$ cat src/rtl/mem_arb_pkg.sv
// Shared types and constants for the I/D-cache main-memory arbiter.
// Holds the FSM state encoding, the grant identifiers and the default bus widths.
package mem_arb_pkg;

   localparam int ADDR_W_DEF = 28;
   localparam int DATA_W_DEF = 128;
   localparam int CNT_W_DEF  = 16;

   localparam logic GRANT_I = 1'b0;
   localparam logic GRANT_D = 1'b1;

   typedef enum logic [2:0] {
      IDLE,
      BUSY_I,
      BUSY_D,
      DONE_I,
      DONE_D
   } arb_state_t;

endpackage

$ cat src/rtl/mem_bus_arbiter_rr_arb2.sv
// Two-way round-robin picker: a lone requester always wins, and on a tie
// the side that was not granted last time wins.
module rr_arb2
   import mem_arb_pkg::*;
(
   input  logic req_i,
   input  logic req_d,
   input  logic last_grant,
   output logic gnt_i,
   output logic gnt_d
);

   assign gnt_i = req_i && (!req_d || (last_grant == GRANT_D));
   assign gnt_d = req_d && (!req_i || (last_grant == GRANT_I));

endmodule

$ cat src/rtl/mem_bus_arbiter.sv
// Serialises I-cache and D-cache block transactions onto one memory port.
// Optional statistics counters are built when MEM_ARB_STAT_EN is defined.
module mem_bus_arbiter
   import mem_arb_pkg::*;
#(
   parameter int ADDR_W = ADDR_W_DEF,
   parameter int DATA_W = DATA_W_DEF
`ifdef MEM_ARB_STAT_EN
   ,parameter int CNT_W = CNT_W_DEF
`endif
) (
   input  logic              clk,
   input  logic              rst,
   input  logic              i_mem_read,
   input  logic [ADDR_W-1:0] i_mem_addr,
   output logic [DATA_W-1:0] i_mem_rdata,
   output logic              i_mem_ready,
   input  logic              d_mem_read,
   input  logic              d_mem_write,
   input  logic [ADDR_W-1:0] d_mem_addr,
   input  logic [DATA_W-1:0] d_mem_wdata,
   output logic [DATA_W-1:0] d_mem_rdata,
   output logic              d_mem_ready,
   output logic              mem_read,
   output logic              mem_write,
   output logic [ADDR_W-1:0] mem_addr,
   output logic [DATA_W-1:0] mem_wdata,
   input  logic [DATA_W-1:0] mem_rdata,
   input  logic              mem_ready
`ifdef MEM_ARB_STAT_EN
   ,output logic [CNT_W-1:0] stat_i_grants
   ,output logic [CNT_W-1:0] stat_d_grants
   ,output logic [CNT_W-1:0] stat_conflicts
`endif
);

   arb_state_t        state_q;
   logic              last_grant_q;
   logic              mem_read_q;
   logic              mem_write_q;
   logic [ADDR_W-1:0] mem_addr_q;
   logic [DATA_W-1:0] mem_wdata_q;
   logic [DATA_W-1:0] i_rdata_q;
   logic [DATA_W-1:0] d_rdata_q;
   logic              i_ready_q;
   logic              d_ready_q;

   logic i_req;
   logic d_req;
   logic gnt_i;
   logic gnt_d;

   assign i_req = i_mem_read;
   assign d_req = d_mem_read || d_mem_write;

   rr_arb2 u_rr (
      .req_i      (i_req),
      .req_d      (d_req),
      .last_grant (last_grant_q),
      .gnt_i      (gnt_i),
      .gnt_d      (gnt_d)
   );

   // NOTE: state registers use non-blocking assignments so every register samples pre-edge values.
   always_ff @(posedge clk) begin
      if (rst) begin
         state_q      <= IDLE;
         last_grant_q <= GRANT_I;
         mem_read_q   <= 1'b0;
         mem_write_q  <= 1'b0;
         mem_addr_q   <= '0;
         mem_wdata_q  <= '0;
         i_rdata_q    <= '0;
         d_rdata_q    <= '0;
         i_ready_q    <= 1'b0;
         d_ready_q    <= 1'b0;
      end else begin
         i_ready_q <= 1'b0;
         d_ready_q <= 1'b0;
         unique case (state_q)
            IDLE: begin
               if (gnt_i) begin
                  state_q      <= BUSY_I;
                  last_grant_q <= GRANT_I;
                  mem_addr_q   <= i_mem_addr;
                  mem_read_q   <= 1'b1;
               end else if (gnt_d) begin
                  // A simultaneous read and write is treated as a plain write-back.
                  state_q      <= BUSY_D;
                  last_grant_q <= GRANT_D;
                  mem_addr_q   <= d_mem_addr;
                  mem_wdata_q  <= d_mem_wdata;
                  mem_read_q   <= !d_mem_write;
                  mem_write_q  <= d_mem_write;
               end
            end
            BUSY_I: begin
               if (mem_ready) begin
                  state_q    <= DONE_I;
                  mem_read_q <= 1'b0;
                  i_rdata_q  <= mem_rdata;
                  i_ready_q  <= 1'b1;
               end
            end
            BUSY_D: begin
               if (mem_ready) begin
                  state_q     <= DONE_D;
                  mem_read_q  <= 1'b0;
                  mem_write_q <= 1'b0;
                  if (mem_read_q) begin
                     d_rdata_q <= mem_rdata;
                  end
                  d_ready_q   <= 1'b1;
               end
            end
            DONE_I, DONE_D: begin
               state_q <= IDLE;
            end
            default: begin
               state_q <= IDLE;
            end
         endcase
      end
   end

   assign mem_read    = mem_read_q;
   assign mem_write   = mem_write_q;
   assign mem_addr    = mem_addr_q;
   assign mem_wdata   = mem_wdata_q;
   assign i_mem_rdata = i_rdata_q;
   assign d_mem_rdata = d_rdata_q;
   assign i_mem_ready = i_ready_q;
   assign d_mem_ready = d_ready_q;

`ifdef MEM_ARB_STAT_EN
   logic [CNT_W-1:0] stat_i_q, stat_i_d;
   logic [CNT_W-1:0] stat_d_q, stat_d_d;
   logic [CNT_W-1:0] conf_q, conf_d;

   // NOTE: every always_comb output gets a default first so no latch is inferred.
   always_comb begin
      stat_i_d = stat_i_q;
      stat_d_d = stat_d_q;
      conf_d   = conf_q;
      if (state_q == IDLE) begin
         if (gnt_i && !(&stat_i_q)) begin
            stat_i_d = stat_i_q + 1'b1;
         end
         if (gnt_d && !(&stat_d_q)) begin
            stat_d_d = stat_d_q + 1'b1;
         end
         if (i_req && d_req && !(&conf_q)) begin
            conf_d = conf_q + 1'b1;
         end
      end
   end

   always_ff @(posedge clk) begin
      if (rst) begin
         stat_i_q <= '0;
         stat_d_q <= '0;
         conf_q   <= '0;
      end else begin
         stat_i_q <= stat_i_d;
         stat_d_q <= stat_d_d;
         conf_q   <= conf_d;
      end
   end

   assign stat_i_grants  = stat_i_q;
   assign stat_d_grants  = stat_d_q;
   assign stat_conflicts = conf_q;
`endif

endmodule

$ cat config.mk
export PLATFORM = ihp-sg13g2
export DESIGN_NAME = mem_bus_arbiter
export DESIGN_NICKNAME = d
export VERILOG_FILES = /design/src/rtl/mem_arb_pkg.sv /design/src/rtl/mem_bus_arbiter_rr_arb2.sv /design/src/rtl/mem_bus_arbiter.sv
export SDC_FILE = /design/constraint.sdc
export NUM_CORES = 1
export LEC_CHECK = 0
export BUFFER_PORTS_ARGS = -buffer_cell sg13g2_buf_2
export CELL_PAD_IN_SITES_DETAIL_PLACEMENT = 1
export CELL_PAD_IN_SITES_GLOBAL_PLACEMENT = 1
export CORE_MARGIN = 20
export CORE_UTILIZATION = 36
export CTS_BUF_LIST = sg13g2_buf_16
export DETAILED_ROUTE_END_ITERATION = 16
export HOLD_SLACK_MARGIN = 0.15
export MAX_ROUTING_LAYER = Metal4
export PLACE_DENSITY = 0.74
export SLEW_MARGIN = 10
export SYNTH_ARGS = -nofsm -noshare
export SYNTH_HDL_FRONTEND = slang
export SYNTH_SLANG_ARGS = --single-unit
$ cat constraint.sdc
create_clock -name clk -period 1.1 [get_ports clk]
set_input_delay 0.055 -clock clk [delete_from_list [all_inputs] [get_ports clk]]
set_output_delay 0.055 -clock clk [all_outputs]
set_load 0.02 [all_outputs]
### Yosys cells after proc, flatten, opt, wreduce, memory -nomap -nowiden

Index checks and enable logic that the tools add are counted.

* logic and storage cells: 61
* flip-flop bits (word level): 420
* output and inout bits: 416

* reductions and logical operators: 22
* equality and inequality tests: 8
* mux-type cells: 17
* bitwise logic cells: 4

Operators with widths (count)
* 2-to-1 mux 28 bit: 2
* 2-to-1 mux 3 bit: 4
* AND reduction 3 bit: 4
* one-hot mux 3 bit (3 select lines): 1
* 2-to-1 mux 1 bit: 8
* != test 2 bit, second input constant: 4
* nonzero test 2 bit: 3
* OR reduction 2 bit: 3
* inverter 1 bit: 4
* one-hot mux 1 bit (2 select lines): 2
* AND reduction 2 bit: 2
* AND reduction 4 bit: 1
* equality test 3 x 1 -> 1 bit, second input constant: 1
* equality test 3 x 2 -> 1 bit, second input constant: 1
* zero test 1 bit: 3
* zero test 3 bit: 1
* logical OR 1 bit: 3
* != test 3 bit, second input constant: 1
* logical AND 1 bit: 2
* != test 2 x 1 -> 1 bit, second input constant: 1

### Logic depth before layout (Yosys ltp)

Gate-level depths: netlist of the first run.

* depth after elaboration: 6
* depth in mapped cells: 8
* gate-level depth less buffers: 4

### Cells and area by module

Synthesis of the first run repeated with hierarchy kept, for this count alone.

* cells, all modules: 1879
* area total of the unflattened synthesis: 33486.6 sq um

By module, submodules not included
* mem_bus_arbiter: area each 33453.9 sq um, sequential area each 20575.3 sq um, cells each 1875, times used 1
* rr_arb2: area each 32.7 sq um, sequential area each 0.0 sq um, cells each 4, times used 1

### Worst setup path after synthesis of the first run

OpenSTA, ideal clock, no wires.

* kind: register to register
* start: register state_q[0]
* end: register mem_wdata_q[100] (netlist: mem_wdata[100])
* setup time: 0.128 ns
* setup slack: -0.007 ns
* period minus slack after synthesis: 1.107 ns
* arrival time: 0.979 ns
* stages on the path, launching flop included: 9
* cells stage by stage: dfrbpq_1 buf_16 nor3_2 and3_1 buf_8 buf_16 buf_16 nand2_2 a21oi_2

* cells in the longest elaborated chain, start to end: 2

Ends and longest elaborated chain
* from (decl): line mem_bus_arbiter.sv:37 `arb_state_t state_q;`
* from (signal assigned): line mem_bus_arbiter.sv:67 `state_q <= IDLE;`
* from (signal assigned): line mem_bus_arbiter.sv:83 `state_q <= BUSY_I;`
* from (signal assigned): line mem_bus_arbiter.sv:89 `state_q <= BUSY_D;`
* zero test 3 bit: line mem_bus_arbiter.sv:80 `unique case (state_q)`
* AND reduction 3 bit (no line)
* to (signal assigned): line mem_bus_arbiter.sv:92 `mem_wdata_q <= d_mem_wdata;`
* to (decl): line mem_bus_arbiter.sv:42 `logic [DATA_W-1:0] mem_wdata_q;`

Every way passes these cells.
A chain may end at the register's enable or synchronous reset.

### Final worst setup path of the first run

* start: register state_q[0]
* end: register mem_addr_q[14] (netlist: mem_addr[14])

* cells in the longest elaborated chain, start to end: 2

Ends and longest elaborated chain
* zero test 3 bit: line mem_bus_arbiter.sv:80
* AND reduction 2 bit (no line)
* to (signal assigned): line mem_bus_arbiter.sv:85 `mem_addr_q <= i_mem_addr;`
* to (signal assigned): line mem_bus_arbiter.sv:91 `mem_addr_q <= d_mem_addr;`
* to (decl): line mem_bus_arbiter.sv:41 `logic [ADDR_W-1:0] mem_addr_q;`

Every way passes these cells.

==> results.ini, run 1 <==
[place]
io_buffer_count=733
place_area_sq_mm=0.0458
pre_cts_ws_ns=-0.280
hpwl_mm=93.3
dp.cells=3199
routabilityCongestion=0.839

[yosys]
synth_warnings=1
dominantRegCellSynth=dfrbpq_1
syn_avg_cell_area_sq_um=18.3
synth_seq_cells=420
syn_inst=1889
synth_area_leaders=dfrbpq_1, nand2_1, a21oi_1, a21oi_2, nand2_2
yosysSeqAreaShare=0.596
synth.largest_area_cell=dfrbpq_1
syn_area_sq_mm=0.0345
yosysTopAreaCellShare=0.596
synth_cell_types=30

[clocking]
clockRootBuffer=buf_16
htree_levels=3
cts_buffers=62
clk_pin_slew_worst_paths_ns=0.03
cts_tree=built
clock_latency_ns=0.30
cts_sinks=420
clockBufferDepth=3

[drt]
wirelength_mm=141
first_pass_iters=6
via_per_inst=5.67
drt_iter0_markers=1483
drcViolationCount=0
final_antenna_net_count=0
vias=20400
wl_per_cell_um=39.0

[floorplan]
core_area_sq_mm=0.0946
die_w_um=350
dieArea_sq_mm=0.122
initial_core_util=0.365
fp.dieH_um=350
pin_count=734
row_count=81
n_tap_cell=0

[setup_path]
setup.worst_path.start_class=register
rrSetupSlack_ns=-0.07
required_ns=1.27
critical_path_class=reg -> reg
timing.rr.start=state_q[0]
end_kind=register
crit_arrival_ns=1.34
rr_endpoint=mem_addr[14]
reg2reg_depth=7
cp_max_fo=8

[sta]
min_period_ns=1.17
finalMaxSlewViolations=0
worst_slew_pin_slew_ns=0.303
drv_fanout=0
finalWorstSetupSlack_ns=-0.0749
period_share=1.07
fmax_mhz=851
hold_viol_final=0
skew_ns=0.00920
setup_violations=84
maxSlewHeadroom=0.879
grt_setup_unrepaired=yes

[global_routing]
antenna_found_initial=0
grt_util_all_layers=0.186
grt_pass1_vias=21000
grt_pass1_wl_mm=185
grt-ovfl-total=0
grt_max_degree=9

[flow_run]
drv_cap=0

[cells_and_area]
nets=3920
finalNonFillerCells=3604
drive_above_1_share=0.413
multi_input_area_sq_mm=0.0127
utilization=0.604
seq_area_sq_mm=0.0206
area_growth_pct=65.8
design_area_sq_mm=0.0572
fillers=5991
antenna_cells=0

[power]
power_mw=48.5
leakage_nw=2480
ir_drop_mv=23.5
powerDensity_mw_per_mm2=848

[min_path]
min_to=mem_read
min-delay-path-class=in -> reg
whs_path_depth=6
hold_start=d_mem_read

[outcome]
violations=setup timing
status=finished, violations left

power breakdown:
part	switching, mW	internal (mW)
clock	4.91	8.60
sequential	0.752	22.8
combinational	5.95	5.51
logic make-up (layout without fill, tap and decap cells):
family,Yosys count,in the layout,synth area share
other cells,1,420,0.000210
compound gates,423,423,0.133
flops,420,420,0.596
simple gates,887,887,0.203
buf+inv,157,1453,0.0672
xor+xnor,1,1,0.000421
layout make-up:
class                           instances  area share
Timing Repair Buffer                 1385       0.313
Inverter                                2    0.000190
Clock buffer                           65      0.0515
Multi-Input combinational cell       1311       0.222
Tie cell                              420      0.0533
Clock inverter                          1    0.000190
Sequential cell                       420       0.360
per-layer routing:
| layer | wire, um | track usage | part of all wire |
|---|---|---|---|
| Metal3 | 59500 | 0.208 | 0.42 |
| Metal5 | 0 | - | 0 |
| Metal4 | 6390 | 0.00675 | 0.045 |
| Metal2 | 74900 | 0.338 | 0.53 |
sequential cells by signal (all words and copies together) (netlist names):
name and cells:
d_mem_rdata 128, d_mem_ready 1, i_mem_rdata 128, i_mem_ready 1, last_grant_q 1, mem_addr 28, mem_read 1, mem_wdata 128
mem_write 1, state_q 3
stage by stage:
step	hold WS (ns)	setup TNS, ns
2_1_floorplan	0.154	0
4_1_cts	0.154	-0.0276
3_5_place_dp	0.226	-11.36
5_1_grt	0.174	-14.03
3_3_place_gp	0.221	-2.34
6_report	0.197	-1.38
Yosys cell counts, types with 2 or more instances:
| cell | n |
|---|---|
| nor2b_1 | 2 |
| nand2b_1 | 3 |
| a221oi_1 | 28 |
| nand3_1 | 4 |
| buf_2 | 49 |
| inv_1 | 2 |
| and2_1 | 29 |
| dfrbpq_1 | 420 |
| or2_1 | 2 |
| nand2_2 | 109 |
| nor2_1 | 38 |
| buf_4 | 5 |
| buf_8 | 32 |
| nor3_1 | 31 |
| a21oi_1 | 279 |
| a21oi_2 | 109 |
| buf_1 | 55 |
| nand2_1 | 662 |
| buf_16 | 14 |
| o21ai_1 | 6 |
what timing repair did:
item | in CTS | in global routing
setup buffers | 2 | 22
resized for setup | 56 | 372
endpoints found under the setup margin | 228 | 342
pin swaps | 5 | 55
hold buffers | 316 | 0
hold endpoints to repair | 418 | 0
critical path: stages (launching register included):
cell and delay [ns]:
dfrbpq_2 0.20, nor3_2 0.15, buf_2 0.12, nand2b_2 0.10
buf_4 0.13, buf_4 0.10, a221oi_1 0.16, nor3_1 0.09
worst max-delay path by stage:
stage	from	endpoint	cells past startpoint
3_5_place_dp	state_q[2]	d_mem_rdata[42]	8
3_3_place_gp	state_q[2]	d_mem_rdata[101]	7
6_report	state_q[0]	mem_addr[14]	7
4_1_cts	state_q[1]	i_mem_rdata[57]	8
5_1_grt	state_q[0]	mem_addr[11]	7
2_1_floorplan	state_q[1]	mem_wdata[5]	8
cells in the final DEF (no fill, tap or decap), types with 36 or more instances in the layout:
master,n
a21oi_1,180
a21oi_2,208
buf_1,124
buf_16,116
buf_2,781
buf_8,88
dfrbpq_1,417
dlygate4sd3_1,316
nand2_1,515
nand2_2,256
nor2_1,36
tiehi,420
Note: power is estimated with default switching activity, not from simulation.
==> inputs of run 2 (changes only) <==
--- a/config.mk
+++ b/config.mk
@@ -13,7 +13,6 @@
 export CTS_BUF_LIST = sg13g2_buf_16
 export DETAILED_ROUTE_END_ITERATION = 16
 export HOLD_SLACK_MARGIN = 0.15
-export MAX_ROUTING_LAYER = Metal4
 export PLACE_DENSITY = 0.74
 export SLEW_MARGIN = 10
 export SYNTH_ARGS = -nofsm -noshare
==> results.ini, run 2 (same netlist as run 1, synthesis figures left out) <==
[clocking]
cts_buffers=62  ; unchanged
clk_pin_slew_worst_paths_ns=0.03  ; about the same
clockBufferDepth=3  ; unchanged
clockRootBuffer=buf_16
htree_levels=3  ; unchanged
cts_sinks=420  ; unchanged
clock_latency_ns=0.30  ; about the same
cts_tree=built

[floorplan]
pin_count=734  ; unchanged
dieArea_sq_mm=0.122  ; unchanged
initial_core_util=0.365  ; unchanged
core_area_sq_mm=0.0946  ; unchanged
n_tap_cell=0  ; unchanged
die_w_um=350  ; unchanged
fp.dieH_um=350  ; unchanged
row_count=81  ; unchanged

[setup_path]
critical_path_class=reg -> reg
setup.worst_path.start_class=register
crit_chain=nor3_2 -> buf_2 -> nand2b_2 -> buf_4 -> buf_4 -> a221oi_1 -> nor3_1
required_ns=1.27  ; about the same
end_kind=register
rrSetupSlack_ns=-0.08  ; about the same
crit_family=buffers and inverters
cp_slowest_cell=dfrbpq_2
path_buf_inv=3  ; unchanged
timing.critical_path.mode_cell=buf_4
crit_arrival_ns=1.35  ; about the same
crit_path_max_incr_delay_ns=0.20  ; about the same
cp_max_fo=8  ; unchanged

[cells_and_area]
multi_input_area_sq_mm=0.0127  ; -0.21%
finalNonFillerCells=3606  ; +0.055%
seq_area_sq_mm=0.0206  ; unchanged
utilization=0.604  ; about the same
antenna_cells=0  ; unchanged
final_common_cell=buf_2
final_cell_mix=buf_2, nand2_1, tiehi
area_growth_pct=65.8  ; about the same
nets=3922  ; +0.051%
fillers=5967  ; -0.40%
drive_above_1_share=0.411  ; -0.00189

[drt]
route.metal4.wl_mm=6.15  ; -3.7%
wl_metal2_mm=74.9  ; about the same
vias=20300  ; -0.53%
first_pass_iters=5  ; -1
via_per_inst=5.63  ; -0.58%
wl_per_cell_um=38.8  ; -0.52%
wirelength_mm=140  ; -0.46%
drt_iter0_markers=1451  ; -2.2%
metal3WireLength_mm=58.9  ; -0.90%
drcViolationCount=0  ; unchanged
final_antenna_net_count=0  ; unchanged

[sta]
fmax_mhz=845  ; -0.69%
drv_fanout=0  ; unchanged
min_period_ns=1.18  ; +0.00821 ns
worst_slew_pin_slew_ns=0.306  ; +0.00356 ns
period_share=1.08  ; +0.00746
maxSlewHeadroom=0.878  ; -0.00142
finalMaxSlewViolations=0  ; unchanged
grt_setup_unrepaired=yes
hold_viol_final=0  ; unchanged
finalWorstSetupSlack_ns=-0.0832  ; -0.00821 ns
setup_violations=77  ; -8.3%
hold_ws_ns=0.191  ; -0.00605 ns
skew_ns=0.00945  ; +0.000247 ns
final.setup.tns_ns=-1.43  ; -0.0476 ns

[global_routing]
grt-ovfl-total=0  ; unchanged
grt_pass1_vias=20900  ; -0.90%
grt_max_degree=9  ; unchanged
grt_util_all_layers=0.135  ; -0.0514
grt_pass1_wl_mm=184  ; -0.60%
antenna_found_initial=0  ; unchanged

[power]
p_int_mw=36.9  ; +0.15%
ir_drop_mv=20.3  ; -14%
switching_share=0.239  ; -0.000480
p_switching_mw=11.6  ; -0.11%
combPwrFrac=0.237  ; about the same
power_mw=48.5  ; about the same
clkPwrFrac=0.278  ; about the same
leakage_nw=2480  ; +0.19%
p_seq_frac=0.484  ; about the same
powerDensity_mw_per_mm2=849  ; +0.11%

[place]
routabilityCongestion=0.662  ; -21%
io_buffer_count=733  ; unchanged
hpwl_mm=93.3  ; unchanged
dp.cells=3199  ; unchanged

[outcome]
violations=setup timing
status=finished, violations left

[min_path]
min-delay-path-class=in -> reg

[flow_run]
drv_cap=0  ; unchanged

-- run 2: metrics by stage --
step | setup slack (ns) | cell area (sq um)
after floorplan | 0.00222 | 37500
after global placement | -0.0662 | 45800
after detailed placement | -0.280 | 45800
after CTS | -0.0136 | 54300
after global routing | -0.121 | 57200
final | -0.0832 | 57200
-- run 2: final timing paths --
kind                            depth (start not counted)         endpoint       startpoint
worst max-delay path                                    7     mem_addr[14]       state_q[0]
worst min-delay path                                    3   mem_wdata[108]              rst
worst max register to register                          7     mem_addr[14]       state_q[0]
worst min register to register                          2  i_mem_rdata[17]  i_mem_rdata[17]
-- run 2: metal layers --
layer	GRT usage	share of wire
Metal2	0.337	0.53
Metal3	0.208	0.42
Metal4	0.00693	0.044
Metal5	0	0.00048
-- run 2: power by group through the flow --
stage | Combinational, mW | Clock [mW] | Sequential [mW]
final | 11.5 | 13.5 | 23.5
after global routing | 12.1 | 14.0 | 23.6
after CTS | 9.17 | 13.4 | 23.4
after detailed placement | 8.26 | 0 | 23.5
after global placement | 8.04 | 0 | 23.5
after floorplan | 4.27 | 0 | 24.2
-- run 2: cell type report --
cell class	count	area share
Clock buffer	65	0.0516
Clock inverter	1	0.000190
Inverter	2	0.000190
Multi-Input combinational cell	1311	0.222
Sequential cell	420	0.360
Tie cell	420	0.0533
Timing Repair Buffer	1387	0.313
-- run 2: worst register-to-register path, stage by stage, from the launching register on --
cell      delay (ns)
dfrbpq_2        0.20
nor3_2          0.15
buf_2           0.13
nand2b_2        0.10
buf_4           0.13
buf_4           0.10
a221oi_1        0.16
nor3_1          0.10
-- run 2: repair_timing --
item / in CTS / in global routing
cloned: 0 / 0
pin swaps: 5 / 60
setup buffers: 2 / 27
resized for setup: 56 / 374
hold endpoints to repair: 418 / 0
setup endpoints to repair: 228 / 343
hold buffers: 316 / 0
==> inputs of run 3 (changes only) <==
--- a/config.mk
+++ b/config.mk
@@ -14,6 +14,7 @@
 export DETAILED_ROUTE_END_ITERATION = 16
 export HOLD_SLACK_MARGIN = 0.15
 export PLACE_DENSITY = 0.74
+export REMOVE_ABC_BUFFERS = 1
 export SLEW_MARGIN = 10
 export SYNTH_ARGS = -nofsm -noshare
 export SYNTH_HDL_FRONTEND = slang
==> results.ini, run 3 (same netlist as run 1, synthesis figures left out) <==
[outcome]
status=finished, violations left
violations=setup timing

[global_routing]
grt_util_all_layers=0.137  ; +0.00253
grt_max_degree=9  ; unchanged
grt-ovfl-total=0  ; unchanged
antenna_found_initial=1  ; +1
grt_pass1_vias=21100  ; +0.94%
grt_pass1_wl_mm=187  ; +1.8%

[power]
ir_drop_mv=43.1  ; +110%
powerDensity_mw_per_mm2=859  ; +1.2%
p_seq_frac=0.486  ; +0.002
p_switching_mw=11.7  ; +0.97%
switching_share=0.242  ; +0.00320
leakage_nw=2520  ; +1.5%
combPwrFrac=0.235  ; -0.002
clkPwrFrac=0.279  ; about the same
p_int_mw=36.6  ; -0.78%

[setup_path]
required_ns=1.25  ; -0.02 ns
timing.rr.start=state_q[0]
crit_chain=nor3_2 -> and3_1 -> buf_8 -> buf_16 -> buf_16 -> nand2_1 -> a21oi_2
crit_path_max_incr_delay_ns=0.20  ; about the same
endpoint=mem_wdata[123]
critical_path_class=reg -> reg
startpoint=state_q[0]
rr_endpoint=mem_wdata[123]
crit_arrival_ns=1.35  ; about the same
setup.worst_path.start_class=register
rrSetupSlack_ns=-0.10  ; -0.02 ns
timing.critical_path.mode_cell=buf_16
cp_slowest_cell=dfrbpq_2
cp_max_fo=8  ; unchanged
reg2reg_depth=7  ; unchanged
end_kind=register

[clocking]
cts_buffers=62  ; unchanged
cts_sinks=420  ; unchanged
htree_levels=3  ; unchanged
clockRootBuffer=buf_16
clk_pin_slew_worst_paths_ns=0.03  ; about the same
cts_tree=built
clockBufferDepth=3  ; unchanged
clock_latency_ns=0.29  ; about the same

[sta]
finalMaxSlewViolations=0  ; unchanged
worst_slew_pin_slew_ns=0.313  ; +0.00656 ns
fmax_mhz=833  ; -1.5%
finalWorstSetupSlack_ns=-0.101  ; -0.0177 ns
drv_fanout=0  ; unchanged
maxSlewHeadroom=0.875  ; -0.00262
setup_violations=109  ; +42%
skew_ns=0.00994  ; +0.000488 ns
period_share=1.09  ; +0.0161
grt_setup_unrepaired=yes
min_period_ns=1.20  ; +0.0177 ns
hold_viol_final=0  ; unchanged

[cells_and_area]
design_area_sq_mm=0.0563  ; -1.5%
utilization=0.595  ; -0.00932
final_cell_mix=buf_2, nand2_1, tiehi
finalNonFillerCells=3578  ; -0.78%
seq_area_sq_mm=0.0206  ; unchanged
nets=3893  ; -0.74%
area_growth_pct=63.2
drive_above_1_share=0.405  ; -0.00618
final_common_cell=buf_2
fillers=6002  ; +0.59%
multi_input_area_sq_mm=0.0126  ; -0.53%

[floorplan]
n_tap_cell=0  ; unchanged
core_area_sq_mm=0.0946  ; unchanged
initial_core_util=0.365  ; unchanged
die_w_um=350  ; unchanged
fp.dieH_um=350  ; unchanged
dieArea_sq_mm=0.122  ; unchanged
row_count=81  ; unchanged
pin_count=734  ; unchanged

[drt]
drt_iter0_markers=1648  ; +14%
drcViolationCount=0  ; unchanged
wl_per_cell_um=40.9  ; +5.3%
via_per_inst=5.84  ; +3.6%
final_antenna_net_count=0  ; unchanged
first_pass_iters=5  ; unchanged
wirelength_mm=146  ; +4.5%
vias=20900  ; +2.8%

[min_path]
min-delay-path-class=in -> reg

[place]
hpwl_mm=95.1  ; +1.9%
routabilityCongestion=0.656  ; -0.94%
dp.cells=3176  ; -0.72%
io_buffer_count=733  ; unchanged
place_area_sq_mm=0.0456  ; -0.36%

[flow_run]
drv_cap=0  ; unchanged

## run 3: cell type report
cell class / count / share of cell area
multi-input combinational: 1311 / 0.224
tie: 420 / 0.0541
clock buffer: 65 / 0.0524
inverter: 2 / 0.000193
timing repair buffer: 1358 / 0.304
sequential: 420 / 0.365
antenna: 1 / 0.0000967
clock inverter: 1 / 0.000193
## run 3: worst min path at each step
stage / start / endpoint / slack [ns] / depth (start not counted)
after global routing: d_mem_read / mem_read / 0.20 / 6
after global placement: d_mem_wdata[109] / mem_wdata[109] / 0.22 / 3
after CTS: d_mem_read / mem_read / 0.16 / 6
after floorplan: rst / mem_wdata[100] / 0.10 / 1
final: d_mem_read / state_q[1] / 0.22 / 6
after detailed placement: d_mem_wdata[101] / mem_wdata[101] / 0.22 / 3
## run 3: layer usage
layer / GRT usage / routed length, um
Metal2: 0.329 / 73800
Metal3: 0.222 / 63900
Metal4: 0.00693 / 8070
Metal5: 0.00156 / 567
## run 3: through the flow
stage | setup TNS (ns) | setup WS [ns] | power, mW | hold WS, ns
after global placement | -0.143 | -0.0218 | 31.6 | 0.221
after floorplan | -891.81 | -2.68 | 25.7 | 0.105
after global routing | -16.35 | -0.183 | 49.5 | 0.196
after detailed placement | -3.90 | -0.100 | 31.9 | 0.225
after CTS | -0.0431 | -0.0136 | 46.0 | 0.155
final | -2.09 | -0.101 | 48.4 | 0.220
## run 3: power groups by stage
stage	logic (mW)	registers [mW]	clock network (mW)
final	11.4	23.5	13.5
after CTS	9.29	23.4	13.4
after detailed placement	8.36	23.5	0
after global routing	11.9	23.6	14.0
after floorplan	2.33	23.3	0
after global placement	8.20	23.4	0
## run 3: worst max-delay path: cells and delay by family (launching register included)
kind                   cells  cell delay [ns]
buffers and inverters      3             0.30
AOI/OAI and AO/OA          1             0.12
DFF                        1             0.20
and+or+nand+nor            3             0.42
## run 3: timing repair
item | in CTS | in global routing
gates resized for setup | 28 | 342
pin swaps | 3 | 92
endpoints found under the hold margin | 418 | 0
setup endpoints to repair | 143 | 370
hold buffers | 316 | 0
cloned | 0 | 0
setup buffers | 0 | 21
